File: config.mk
export PLATFORM = ihp-sg13g2
export DESIGN_NAME = pc_gen
export DESIGN_NICKNAME = d
export VERILOG_FILES = /design/src/rtl/pc_gen.sv
export SDC_FILE = /design/constraint.sdc
export NUM_CORES = 1
export LEC_CHECK = 0
export BUFFER_PORTS_ARGS = -buffer_cell sg13g2_buf_2
export CORE_ASPECT_RATIO = 0.6
export CORE_UTILIZATION = 46
export DETAILED_ROUTE_END_ITERATION = 10
export PLACE_DENSITY = 0.86
export SYNTH_ARGS = -nofsm -noshare
export SYNTH_HDL_FRONTEND = slang
export SYNTH_SLANG_ARGS = --single-unit
File: constraint.sdc
create_clock -name clk -period 1.25 [get_ports clk]
set_input_delay 0.125 -clock clk [delete_from_list [all_inputs] [get_ports clk]]
set_output_delay 0.125 -clock clk [all_outputs]
set_load 0.01 [all_outputs]
File: src/rtl/pc_gen.sv
// ---------------------------------------------------------------------------
// PcGen : fetch program-counter generator
//
// Holds the current fetch address and offers it to instruction memory with
// a valid/ready handshake. On each accepted fetch the address advances by
// 2 bytes (16-bit instruction, IALIGN==2 only) or 4 bytes. Trap and jump
// redirects replace the address with priority trap > jump > sequential.
// A jump whose target breaks 4-byte alignment parks fetch until the trap
// path supplies a handler address.
//
// Parameters
//   XLEN         address width
//   RESET_VECTOR pc loaded on reset (truncated / zero-extended to XLEN)
//   IALIGN       instruction alignment in bytes, 2 or 4
//
// Ports
//   clk          core clock, all state updates on the rising edge
//   rst          synchronous active-high reset
//   fetch_ready  instruction memory accepts the offered pc this cycle
//   inst_len_2   accepted instruction is 16-bit (ignored when IALIGN==4)
//   jump         jump / taken-branch redirect request
//   jump_target  raw ALU result for the jump
//   trap_valid   trap / exception redirect request
//   trap_target  trap handler address
//   pc           current fetch address
//   snpc         static next pc (pc + step), wraps modulo 2^XLEN
//   fetch_valid  pc is offered to instruction memory
//   misaligned   one-cycle pulse, a jump target broke alignment
//   bad_addr     offending jump target, held until the next event or reset
// ---------------------------------------------------------------------------
module pc_gen #(
    parameter int          XLEN         = 32,
    parameter logic [31:0] RESET_VECTOR = 32'h8000_0000,
    parameter int          IALIGN       = 4
) (
    input  logic            clk,
    input  logic            rst,
    input  logic            fetch_ready,
    input  logic            inst_len_2,
    input  logic            jump,
    input  logic [XLEN-1:0] jump_target,
    input  logic            trap_valid,
    input  logic [XLEN-1:0] trap_target,
    output logic [XLEN-1:0] pc,
    output logic [XLEN-1:0] snpc,
    output logic            fetch_valid,
    output logic            misaligned,
    output logic [XLEN-1:0] bad_addr
);

    typedef enum logic [1:0] {
        IDLE      = 2'd0,
        RUN       = 2'd1,
        WAIT_TRAP = 2'd2
    } state_t;

    localparam logic [XLEN-1:0] RESET_PC = XLEN'(RESET_VECTOR);

    // Mask that clears the low log2(IALIGN) bits of a trap handler address.
    localparam logic [XLEN-1:0] TRAP_MASK = ~XLEN'(IALIGN - 1);

    // Jump targets always lose bit 0, matching the JALR definition.
    localparam logic [XLEN-1:0] JUMP_MASK = ~XLEN'(1);

    state_t          state;
    logic [XLEN-1:0] step;
    logic [XLEN-1:0] jump_pc;
    logic [XLEN-1:0] trap_pc;
    logic            jump_bad;

    // Size of the instruction being fetched. Only a core built with
    // compressed support (IALIGN==2) can take a 2-byte step.
    always_comb begin
        step = XLEN'(4);
        if (IALIGN == 2 && inst_len_2) begin
            step = XLEN'(2);
        end
    end

    assign snpc = pc + step;

    // Redirect targets are cleaned up before use. Only a 4-byte aligned
    // core can see a bad jump target, since bit 0 is already dropped.
    assign jump_pc  = jump_target & JUMP_MASK;
    assign trap_pc  = trap_target & TRAP_MASK;
    assign jump_bad = (IALIGN == 4) && jump_pc[1];

    // The offer is a decode of the state register only, so no handshake or
    // redirect input can reach it combinationally.
    assign fetch_valid = (state == RUN);

    // Main sequencer. A trap is honoured from any state and always lands in
    // RUN. A jump is only acted on while fetching; a bad one parks fetch in
    // WAIT_TRAP with pc frozen so the faulting context is still visible.
    // Sequential advance requires an accepted offer, so pc never moves
    // under a pending offer except by a redirect.
    always_ff @(posedge clk) begin
        if (rst) begin
            state      <= IDLE;
            pc         <= RESET_PC;
            misaligned <= 1'b0;
            bad_addr   <= '0;
        end else begin
            misaligned <= 1'b0;
            if (trap_valid) begin
                pc    <= trap_pc;
                state <= RUN;
            end else begin
                case (state)
                    IDLE: begin
                        state <= RUN;
                    end
                    RUN: begin
                        if (jump && jump_bad) begin
                            misaligned <= 1'b1;
                            bad_addr   <= jump_pc;
                            state      <= WAIT_TRAP;
                        end else if (jump) begin
                            pc <= jump_pc;
                        end else if (fetch_ready) begin
                            pc <= snpc;
                        end
                    end
                    WAIT_TRAP: begin
                        state <= WAIT_TRAP;
                    end
                    default: begin
                        state <= IDLE;
                    end
                endcase
            end
        end
    end

endmodule
==> results.py, run 1 <==
metrics = {
    "critical_path": {
        "reg2reg_slack_ps": -240,
        "end_kind": "output pin",
        "reg2reg_from": "pc[8]$_SDFFE_PP0P_",
        "cpPeakStageDelay_ps": 190,
        "required_ps": 1120,
        "critPathSlowestCell": "nand4_1",
        "critPathKind": "reg -> out",
        "reg2reg_to": "pc[31]$_SDFFE_PP1P_",
        "cp_cell_sequence": "nand4_1, buf_2, nor4_2, buf_8, buf_8, buf_16, nand4_1, nand2_1, buf_2",
        "crit_arrival_ps": 1610,
        "reg2reg_depth": 10,
        "crit_path_start_kind": "register",
        "crit_fanout": 7,
    },
    "placed_design": {
        "pre_cts_ws_ps": -107,
        "placedCellCount": 756,
        "dpl.hpwl_mm": 17.9,
        "port_buffers": 162,
        "place_congestion": 0.567,
    },
    "clock_network": {
        "ctsRootBufferMaster": "buf_8",
        "numCtsBuffers": 17,
        "cts_sinks": 66,
        "clock_latency_ps": 300,
        "clkTransAtPathRegs_ps": 30,
        "cts_tree": "done",
        "clockBufferDepth": 2,
        "htreeDepth": 4,
    },
    "worst_hold_path": {
        "min_path_cells": 3,
        "hp-class": "in -> reg",
        "hold_start": "trap_target[8]",
        "worstHoldEndpoint": "pc[8]$_SDFFE_PP0P_",
    },
    "cells_and_area": {
        "diodes": 0,
        "final_cell_mix": "buf_2, buf_1, nand2_1",
        "area_delta_synth_final_pct": 50.0,
        "final_util_pct": 71.9,
        "fin_cells": 844,
        "final_common_cell": "buf_2",
        "final_nets": 901,
        "drive_above_1_share_pct": 28.9,
    },
    "drt": {
        "detail_route.iter0.violations": 466,
        "drc": 0,
        "ant_nets": 0,
        "wire_per_inst_um": 28.0,
        "viasPerCell": 5.81,
        "routed_wl_mm": 23.6,
        "drt_pass1_iterations": 4,
        "vias": 4900,
    },
    "flow_run": {
        "maxCapViolCount": 0,
    },
    "grt": {
        "grt_pass1_wl_mm": 33.0,
        "grt_max_degree": 17,
        "grt_usage_pct": 11.1,
        "use_metal4_pct": 0.323,
        "globalRoute.busiestLayer": "Metal2",
        "antenna_found_initial": 0,
        "grtUsagemetal2_pct": 25.4,
        "metal3_usage_pct": 19.4,
        "grt_pass1_vias": 4794,
        "overflow": 0,
    },
    "floorplan": {
        "nWellTaps": 0,
        "rows": 25,
        "dieArea_mm2": 0.0265,
        "fp.dieW_um": 199,
        "io_pins": 168,
        "core_area_mm2": 0.0154,
        "die_h_um": 133,
        "initial_core_util_pct": 47.9,
    },
    "power_and_ir_drop": {
        "power_density_mw_per_mm2": 586,
        "leakagePower_nw": 362,
        "vdd_ir_drop_max_v": 0.0103,
    },
    "timing": {
        "fmax_mhz": 575,
        "worst_pin_slew_ps": 213,
        "skew_ps": 15.5,
        "rsz0062_at_grt": "true",
        "slew_violations": 0,
        "setup_viol": 48,
        "hold_ws_ps": 12.8,
        "setup_ws_ps": -488,
        "slew-limit-headroom_pct": 91.5,
        "finalCritPeriodShare_pct": 139,
        "drv_fanout": 1,
        "finalCriticalPeriod_ps": 1740,
        "hold_violations": 0,
    },
    "run_status": {
        "violations": "fanout limit, setup timing",
        "status": "finished with violations",
    },
    "logic_synthesis": {
        "synth_seq_area_share_pct": 43.7,
        "syn_area_mm2": 0.00739,
        "yosys_warnings": 1,
        "synth.avg_cell_area_um2": 14.9,
        "ys_ff_latch": 66,
        "synthDistinctLibCells": 35,
        "synthCells": 495,
    },
}
worst max path at each step:
stage                     cells past startpoint                   to  slack [ps]                from
after detailed placement                      7  pc[24]$_SDFFE_PP0P_        -110  pc[7]$_SDFFE_PP0P_
after floorplan                               8  pc[28]$_SDFFE_PP0P_        -150  pc[3]$_SDFFE_PP0P_
after global placement                        8  pc[31]$_SDFFE_PP1P_        -100  pc[8]$_SDFFE_PP0P_
final                                         9             snpc[29]        -490  pc[8]$_SDFFE_PP0P_
after global routing                          8             snpc[29]        -600  pc[9]$_SDFFE_PP0P_
after CTS                                     8             snpc[22]        -370  pc[5]$_SDFFE_PP0P_
layout make-up:
cell class                 instances  area, µm²
clock buffer                      18        757
multi-input combinational        360       3560
sequential                        66       3250
inverter                          18       98.0
tie                               67        486
timing repair buffer             301       2860
fill                             694       4330
clock inverter                    14       76.2
cells in the mapped netlist, drive strengths merged:
| master | count | area, µm² |
|---|---|---|
| nand3 | 12 | 109 |
| nor2 | 13 | 94.3 |
| and4 | 5 | 74.4 |
| nor3 | 12 | 116 |
| and3 | 4 | 50.8 |
| a22oi | 24 | 260 |
| nand2 | 94 | 682 |
| and2 | 7 | 63.5 |
| nand4 | 14 | 152 |
| o21ai | 36 | 327 |
| tielo | 1 | 7.26 |
| xnor2 | 21 | 305 |
| or4 | 1 | 16.3 |
| tiehi | 1 | 7.26 |
| a21o | 20 | 254 |
| buf | 49 | 557 |
| mux2 | 2 | 36.3 |
| or3 | 1 | 12.7 |
| a221oi | 5 | 72.6 |
| xor2 | 6 | 87.1 |
| dfrbpq | 66 | 3230 |
| nand3b | 2 | 25.4 |
| nand2b | 11 | 99.8 |
| nor2b | 20 | 181 |
| nor4 | 3 | 43.5 |
| inv | 18 | 98.0 |
| or2 | 5 | 45.4 |
| a21oi | 42 | 381 |
power breakdown:
part	internal [mW]	switching (mW)
logic	0.318	0.402
clock network	1.96	0.822
registers	2.97	0.0399
total	5.24	1.26
critical path, delay by kind of cell, from the launching register on:
family	cells	cell delay, ps
simple gates	4	610
buf+inv	5	540
flops	1	180
kinds of logic after synthesis:
logic type,synth area share [%]
AOI/OAI and AO/OA,17.5
xor gates and xnor gates,5.30
buffers and inverters,8.86
DFF,43.7
muxes,0.491
other,0.196
and+or+nand+nor,23.9
registers in the layout, indices dropped and copies added (netlist names):
name / count
misaligned: 1
state: 2
bad_addr: 31
pc: 32
routing by layer:
metal | part of all wire (%) | wire length (µm)
Metal5 | 0.093 | 22
Metal4 | 5.8 | 1360
Metal3 | 48 | 11200
Metal2 | 47 | 11000
per-stage QoR:
| step | TNS (ps) | power (mW) | instance area, µm² |
|---|---|---|---|
| CTS | -7800 | 6.45 | 10600 |
| global placement | -1600 | 3.63 | 9460 |
| detailed placement | -1620 | 3.65 | 9460 |
| global route | -15760 | 6.69 | 11100 |
| floorplan | -887 | 3.37 | 7870 |
| finish | -11040 | 6.50 | 11100 |
repair_timing:
| action | in CTS | in global routing |
|---|---|---|
| pin swaps | 18 | 23 |
| hold buffers | 3 | 7 |
| setup endpoints to repair | 44 | 76 |
| setup buffers | 33 | 34 |
| resized for setup | 12 | 41 |
| hold endpoints to repair | 3 | 7 |
| cloned | 0 | 0 |
(Power assumes the default switching activity.)
==> inputs of run 2 (changes only) <==
--- a/config.mk
+++ b/config.mk
@@ -9,7 +9,7 @@
 export CORE_ASPECT_RATIO = 0.6
 export CORE_UTILIZATION = 46
 export DETAILED_ROUTE_END_ITERATION = 10
-export PLACE_DENSITY = 0.86
+export PLACE_DENSITY = 0.78
 export SYNTH_ARGS = -nofsm -noshare
 export SYNTH_HDL_FRONTEND = slang
 export SYNTH_SLANG_ARGS = --single-unit
==> run 2 against run 1 <==
The flow still finishes with violations (fanout limit, setup timing). Register-to-register slack is essentially flat. Sequential power hardly changed. Global-route usage grew 0.49 points. Clock power barely moved. Critical path depth did not move. Count of clock-buffer cells in the layout is the same. Largest cell class unchanged. First-iteration DRC count decreased by 40%. Wire length shrank 0.54%. Flip-flop and latch count unchanged.
==> results.py, run 2 (synthesis results as in run 1) <==
metrics = {
    "power_and_ir_drop": {
        "vdd_ir_drop_max_v": 0.0491,
        "intPower_mw": 5.25,
        "pwr-share-seq_pct": 46.1,
        "combPwrFrac_pct": 11.2,
        "netSwitchingPower_mw": 1.26,
        "leakagePower_nw": 349,
        "power.total_mw": 6.51,
        "switching_share_pct": 19.4,
        "clkPwrFrac_pct": 42.7,
        "power_density_mw_per_mm2": 582,
    },
    "placed_design": {
        "placedCellCount": 758,
        "dpl.hpwl_mm": 18.4,
        "pre_cts_ws_ps": -79.9,
        "port_buffers": 162,
        "placed_cell_area_mm2": 0.00949,
        "place_congestion": 0.568,
    },
    "clock_network": {
        "ctsRootBufferMaster": "buf_8",
        "htreeDepth": 4,
        "numCtsBuffers": 17,
        "cts_sinks": 66,
        "clockBufferDepth": 2,
        "clkTransAtPathRegs_ps": 30,
        "cts_tree": "done",
        "clock_latency_ps": 300,
    },
    "cells_and_area": {
        "diodes": 0,
        "drive_above_1_share_pct": 28.9,
        "final_util_pct": 72.6,
        "final_common_cell": "buf_2",
        "reg.largest.list": "pc x32, bad_addr x31, state x2",
        "design_area_mm2": 0.0112,
        "final_cell_mix": "buf_2, buf_1, nand2_1",
        "fin_cells": 855,
        "final_nets": 912,
        "area_delta_synth_final_pct": 51.5,
        "largest_reg_flops": 32,
        "regMostFlops": "pc",
    },
    "drt": {
        "routed_wl_mm": 23.5,
        "wire_per_inst_um": 27.5,
        "drc": 0,
        "vias": 4754,
        "drt_pass1_iterations": 4,
        "viasPerCell": 5.56,
        "ant_nets": 0,
        "detail_route.iter0.violations": 280,
    },
    "worst_hold_path": {
        "hold_start": "jump_target[20]",
        "min_path_cells": 3,
        "worstHoldEndpoint": "bad_addr[20]$_SDFFE_PP0P_",
        "hp-class": "in -> reg",
    },
    "timing": {
        "slew_violations": 0,
        "hold_violations": 0,
        "drv_fanout": 1,
        "setup_ws_ps": -387,
        "fmax_mhz": 611,
        "rsz0062_at_grt": "true",
        "finalCriticalPeriod_ps": 1640,
        "skew_ps": 14.8,
        "finalCritPeriodShare_pct": 131,
        "setup_tns_ps": -10000,
        "worst_pin_slew_ps": 212,
        "setup_viol": 46,
        "slew-limit-headroom_pct": 91.5,
        "hold_ws_ps": 17.6,
    },
    "critical_path": {
        "reg2reg_to": "pc[9]$_SDFFE_PP0P_",
        "critPathSlowestCell": "dfrbpq_2",
        "reg2reg_depth": 14,
        "reg2reg_slack_ps": -230,
        "crit_arrival_ps": 1510,
        "crit_path_start_kind": "register",
        "crit_fanout": 4,
        "cp_cell_sequence": "nand4_1, buf_2, nor4_2, buf_2, buf_2, buf_8, and3_1, xnor2_1, buf_2",
        "end_kind": "output pin",
        "critPathKind": "reg -> out",
        "reg2reg_from": "pc[8]$_SDFFE_PP0P_",
        "critPathMostFrequentCell": "buf_2",
        "cpPeakStageDelay_ps": 190,
        "required_ps": 1120,
    },
    "floorplan": {
        "dieArea_mm2": 0.0265,
        "rows": 25,
        "nWellTaps": 0,
        "die_h_um": 133,
        "core_area_mm2": 0.0154,
        "fp.dieW_um": 199,
        "initial_core_util_pct": 47.9,
        "io_pins": 168,
    },
    "run_status": {
        "violations": "fanout limit, setup timing",
        "status": "finished with violations",
    },
    "flow_run": {
        "maxCapViolCount": 0,
    },
    "grt": {
        "antenna_found_initial": 0,
        "grt_max_degree": 17,
        "grt_pass1_wl_mm": 34.5,
        "grt_pass1_vias": 4969,
        "overflow": 0,
        "grt_usage_pct": 11.6,
    },
}
-- run 2: worst max path at each step --
stage,start,to
2_1_floorplan,pc[3]$_SDFFE_PP0P_,pc[28]$_SDFFE_PP0P_
3_3_place_gp,pc[17]$_SDFFE_PP0P_,pc[31]$_SDFFE_PP1P_
3_5_place_dp,pc[17]$_SDFFE_PP0P_,pc[31]$_SDFFE_PP1P_
4_1_cts,pc[12]$_SDFFE_PP0P_,snpc[25]
5_1_grt,pc[13]$_SDFFE_PP0P_,snpc[31]
6_report,pc[13]$_SDFFE_PP0P_,snpc[31]
-- run 2: cell type report --
class | count | area (µm²)
Clock buffer | 18 | 757
Clock inverter | 14 | 76.2
Fill cell | 728 | 4220
Inverter | 18 | 98.0
Multi-Input combinational cell | 360 | 3570
Sequential cell | 66 | 3250
Tie cell | 67 | 486
Timing Repair Buffer | 312 | 2970
-- run 2: power groups by stage --
stage | clock network (mW) | logic, mW | registers, mW
floorplan | 0 | 0.317 | 3.05
global placement | 0 | 0.620 | 3.02
detailed placement | 0 | 0.640 | 3.02
CTS | 2.81 | 0.682 | 3.00
global route | 2.92 | 0.792 | 3.01
finish | 2.78 | 0.727 | 3.00
-- run 2: repair_timing --
item | 4_1_cts | 5_1_grt
endpoints found under the hold margin | 4 | 10
endpoints found under the setup margin | 53 | 75
pin swaps | 22 | 20
setup buffers | 47 | 26
hold buffers | 4 | 10
resized for setup | 30 | 30
-- run 2: metal layers --
layer / wire [µm] / global-route usage, %
Metal5: 0 / 0
Metal4: 890 / 0.289
Metal2: 11500 / 26.3
Metal3: 11100 / 20.5
-- run 2: critical path: cells and delay by family (launching register included) --
kind,cells,cell delay [ps]
buf+inv,5,520
flops,1,190
simple gates,3,380
xor+xnor,1,100
==> inputs of run 3 (changes only) <==
--- a/config.mk
+++ b/config.mk
@@ -7,9 +7,9 @@
 export LEC_CHECK = 0
 export BUFFER_PORTS_ARGS = -buffer_cell sg13g2_buf_2
 export CORE_ASPECT_RATIO = 0.6
-export CORE_UTILIZATION = 46
+export CORE_UTILIZATION = 55
 export DETAILED_ROUTE_END_ITERATION = 10
-export PLACE_DENSITY = 0.78
+export PLACE_DENSITY = 0.87
 export SYNTH_ARGS = -nofsm -noshare
 export SYNTH_HDL_FRONTEND = slang
 export SYNTH_SLANG_ARGS = --single-unit
==> constraint.sdc (replaced) <==
create_clock -name clk -period 1.95 [get_ports clk]
set_input_delay 0.195 -clock clk [delete_from_list [all_inputs] [get_ports clk]]
set_output_delay 0.195 -clock clk [all_outputs]
set_load 0.01 [all_outputs]
==> run 3 against run 2 <==
The run ends with fanout limit unresolved. Clock power is 36% lower. Power down 37%. Flip-flop and latch count is the same. Count of clock-buffer cells in the layout shrank 1. Via count decreased by 7.4%. Utilization increased by 4.3 points. First-iteration DRC count up 7.9%. Largest power group unchanged.
==> results.py, run 3 (synthesis results as in run 1) <==
metrics = {
    "run_status": {
        "status": "finished with violations",
        "violations": "fanout limit",
    },
    "timing": {
        "setup_ws_ps": 103,
        "rsz0062_at_grt": "false",
        "slew_violations": 0,
        "worst_pin_slew_ps": 386,
        "finalCriticalPeriod_ps": 1850,
        "setup_viol": 0,
        "drv_fanout": 1,
        "finalCritPeriodShare_pct": 94.7,
        "fmax_mhz": 541,
        "slew-limit-headroom_pct": 84.6,
        "skew_ps": 7.69,
        "setup_tns_ps": 0,
        "hold_ws_ps": 73.9,
        "hold_violations": 0,
    },
    "power_and_ir_drop": {
        "clkPwrFrac_pct": 43.4,
        "leakagePower_nw": 260,
        "pwr-share-seq_pct": 47.5,
        "intPower_mw": 3.31,
        "netSwitchingPower_uw": 783,
        "switching_share_pct": 19.1,
        "combPwrFrac_pct": 9.1,
        "power_density_mw_per_mm2": 410,
        "vdd_ir_drop_max_v": 0.0200,
    },
    "floorplan": {
        "nWellTaps": 0,
        "fp.dieW_um": 185,
        "die_h_um": 125,
        "dieArea_mm2": 0.0231,
        "rows": 23,
        "initial_core_util_pct": 57.0,
        "io_pins": 168,
        "core_area_mm2": 0.0130,
    },
    "critical_path": {
        "critPathMostFrequentCell": "nand4_1",
        "crit_path_start_kind": "register",
        "critPathKind": "reg -> out",
        "crit_buf_inv": 2,
        "critPathSlowestCell": "nor4_2",
        "crit_fanout": 8,
        "crit_family": "simple AND/OR/NAND/NOR gates",
        "cpPeakStageDelay_ps": 280,
        "required_ps": 1750,
        "cp_cell_sequence": "nand4_1, nor4_2, buf_4, nand4_1, xnor2_1, buf_2",
        "crit_arrival_ps": 1650,
        "end_kind": "output pin",
    },
    "drt": {
        "vias": 4403,
        "wire_per_inst_um": 27.9,
        "wl_metal3_mm": 10.0,
        "routed_wl_mm": 21.0,
        "detail_route.iter0.violations": 302,
        "drt_pass1_iterations": 4,
        "wl_metal4_mm": 1.10,
        "ant_nets": 0,
        "wl_metal2_mm": 9.85,
        "viasPerCell": 5.85,
        "drc": 0,
    },
    "cells_and_area": {
        "drive_above_1_share_pct": 25.0,
        "diodes": 0,
        "final_cell_mix": "buf_2, nand2_1, dfrbpq_1, tiehi, buf_1",
        "fillerInstances": 563,
        "area_delta_synth_final_pct": 35.0,
        "regMostFlops": "pc",
        "regArea_mm2": 0.00323,
        "design_area_mm2": 0.00998,
        "multi_input_area_mm2": 0.00350,
        "largest_reg_flops": 32,
        "final_util_pct": 76.9,
        "final_nets": 811,
        "reg.largest.list": "pc x32, bad_addr x31, state x2",
        "final_common_cell": "buf_2",
    },
    "clock_network": {
        "htreeDepth": 4,
        "cts_sinks": 66,
        "clockBufferDepth": 2,
        "cts_tree": "done",
        "clock_latency_ps": 290,
        "ctsRootBufferMaster": "buf_8",
        "numCtsBuffers": 17,
        "hold_buffers": 0,
        "clkTransAtPathRegs_ps": 30,
    },
    "placed_design": {
        "pre_cts_ws_ps": 348,
        "port_buffers": 162,
        "dpl.hpwl_mm": 16.7,
        "placed_cell_area_mm2": 0.00913,
        "place_congestion": 0.575,
    },
    "grt": {
        "antenna_found_initial": 0,
        "overflow": 0,
        "grt_pass1_wl_mm": 30.9,
        "grt_max_degree": 17,
        "grt_pass1_vias": 4431,
        "grt_usage_pct": 12.0,
    },
    "worst_hold_path": {
        "hp-class": "in -> reg",
    },
    "flow_run": {
        "maxCapViolCount": 0,
    },
}
run 3: metrics by stage:
step	cells	total power, mW
4_1_cts	752	4.09
5_1_grt	753	4.21
3_5_place_dp	721	2.32
6_report	753	4.09
3_3_place_gp	721	2.30
2_1_floorplan	560	2.16
run 3: power groups by stage:
| stage | clock network (mW) | logic [mW] | registers (mW) |
|---|---|---|---|
| final | 1.77 | 0.373 | 1.94 |
| after global routing | 1.86 | 0.406 | 1.95 |
| after CTS | 1.79 | 0.367 | 1.94 |
| after detailed placement | 0 | 0.361 | 1.96 |
| after global placement | 0 | 0.350 | 1.95 |
| after floorplan | 0 | 0.203 | 1.95 |
run 3: path summary, 6_finish.rpt:
path / start / to / slack (ps) / cells after the start
worst max-delay path: pc[4]$_SDFFE_PP0P_ / snpc[28] / 100 / 6
worst min-delay path: trap_target[18] / pc[18]$_SDFFE_PP0P_ / 70 / 3
worst max register to register: pc[4]$_SDFFE_PP0P_ / pc[28]$_SDFFE_PP0P_ / 460 / 6
worst min register to register: pc[0]$_SDFFE_PP0P_ / pc[0]$_SDFFE_PP0P_ / 290 / 1
run 3: cell type report:
class	count	share of cell area, %
clock inverter	14	0.763
multi-input combinational	360	35.1
tie	67	4.87
inverter	18	0.981
timing repair buffer	211	18.4
sequential	66	32.4
clock buffer	17	7.51
run 3: what timing repair did:
action | CTS | global route
gates resized for setup | 0 | 3
setup buffers | 0 | 1
setup endpoints to repair | 0 | 12
run 3: tightest hold or removal path, stage by stage:
cell and delay, ps:
buf_2 60, nand2_1 30, o21ai_1 40
run 3: per-layer routing:
| layer | global-route usage, % | share of wire, % | up-vias |
|---|---|---|---|
| Metal2 | 27.9 | 47 | 2046 |
| Metal3 | 20.7 | 48 | 180 |
| Metal4 | 0.312 | 5.3 | 4 |
| Metal1 | - | - | 2173 |
| Metal5 | 0 | 0.24 | - |
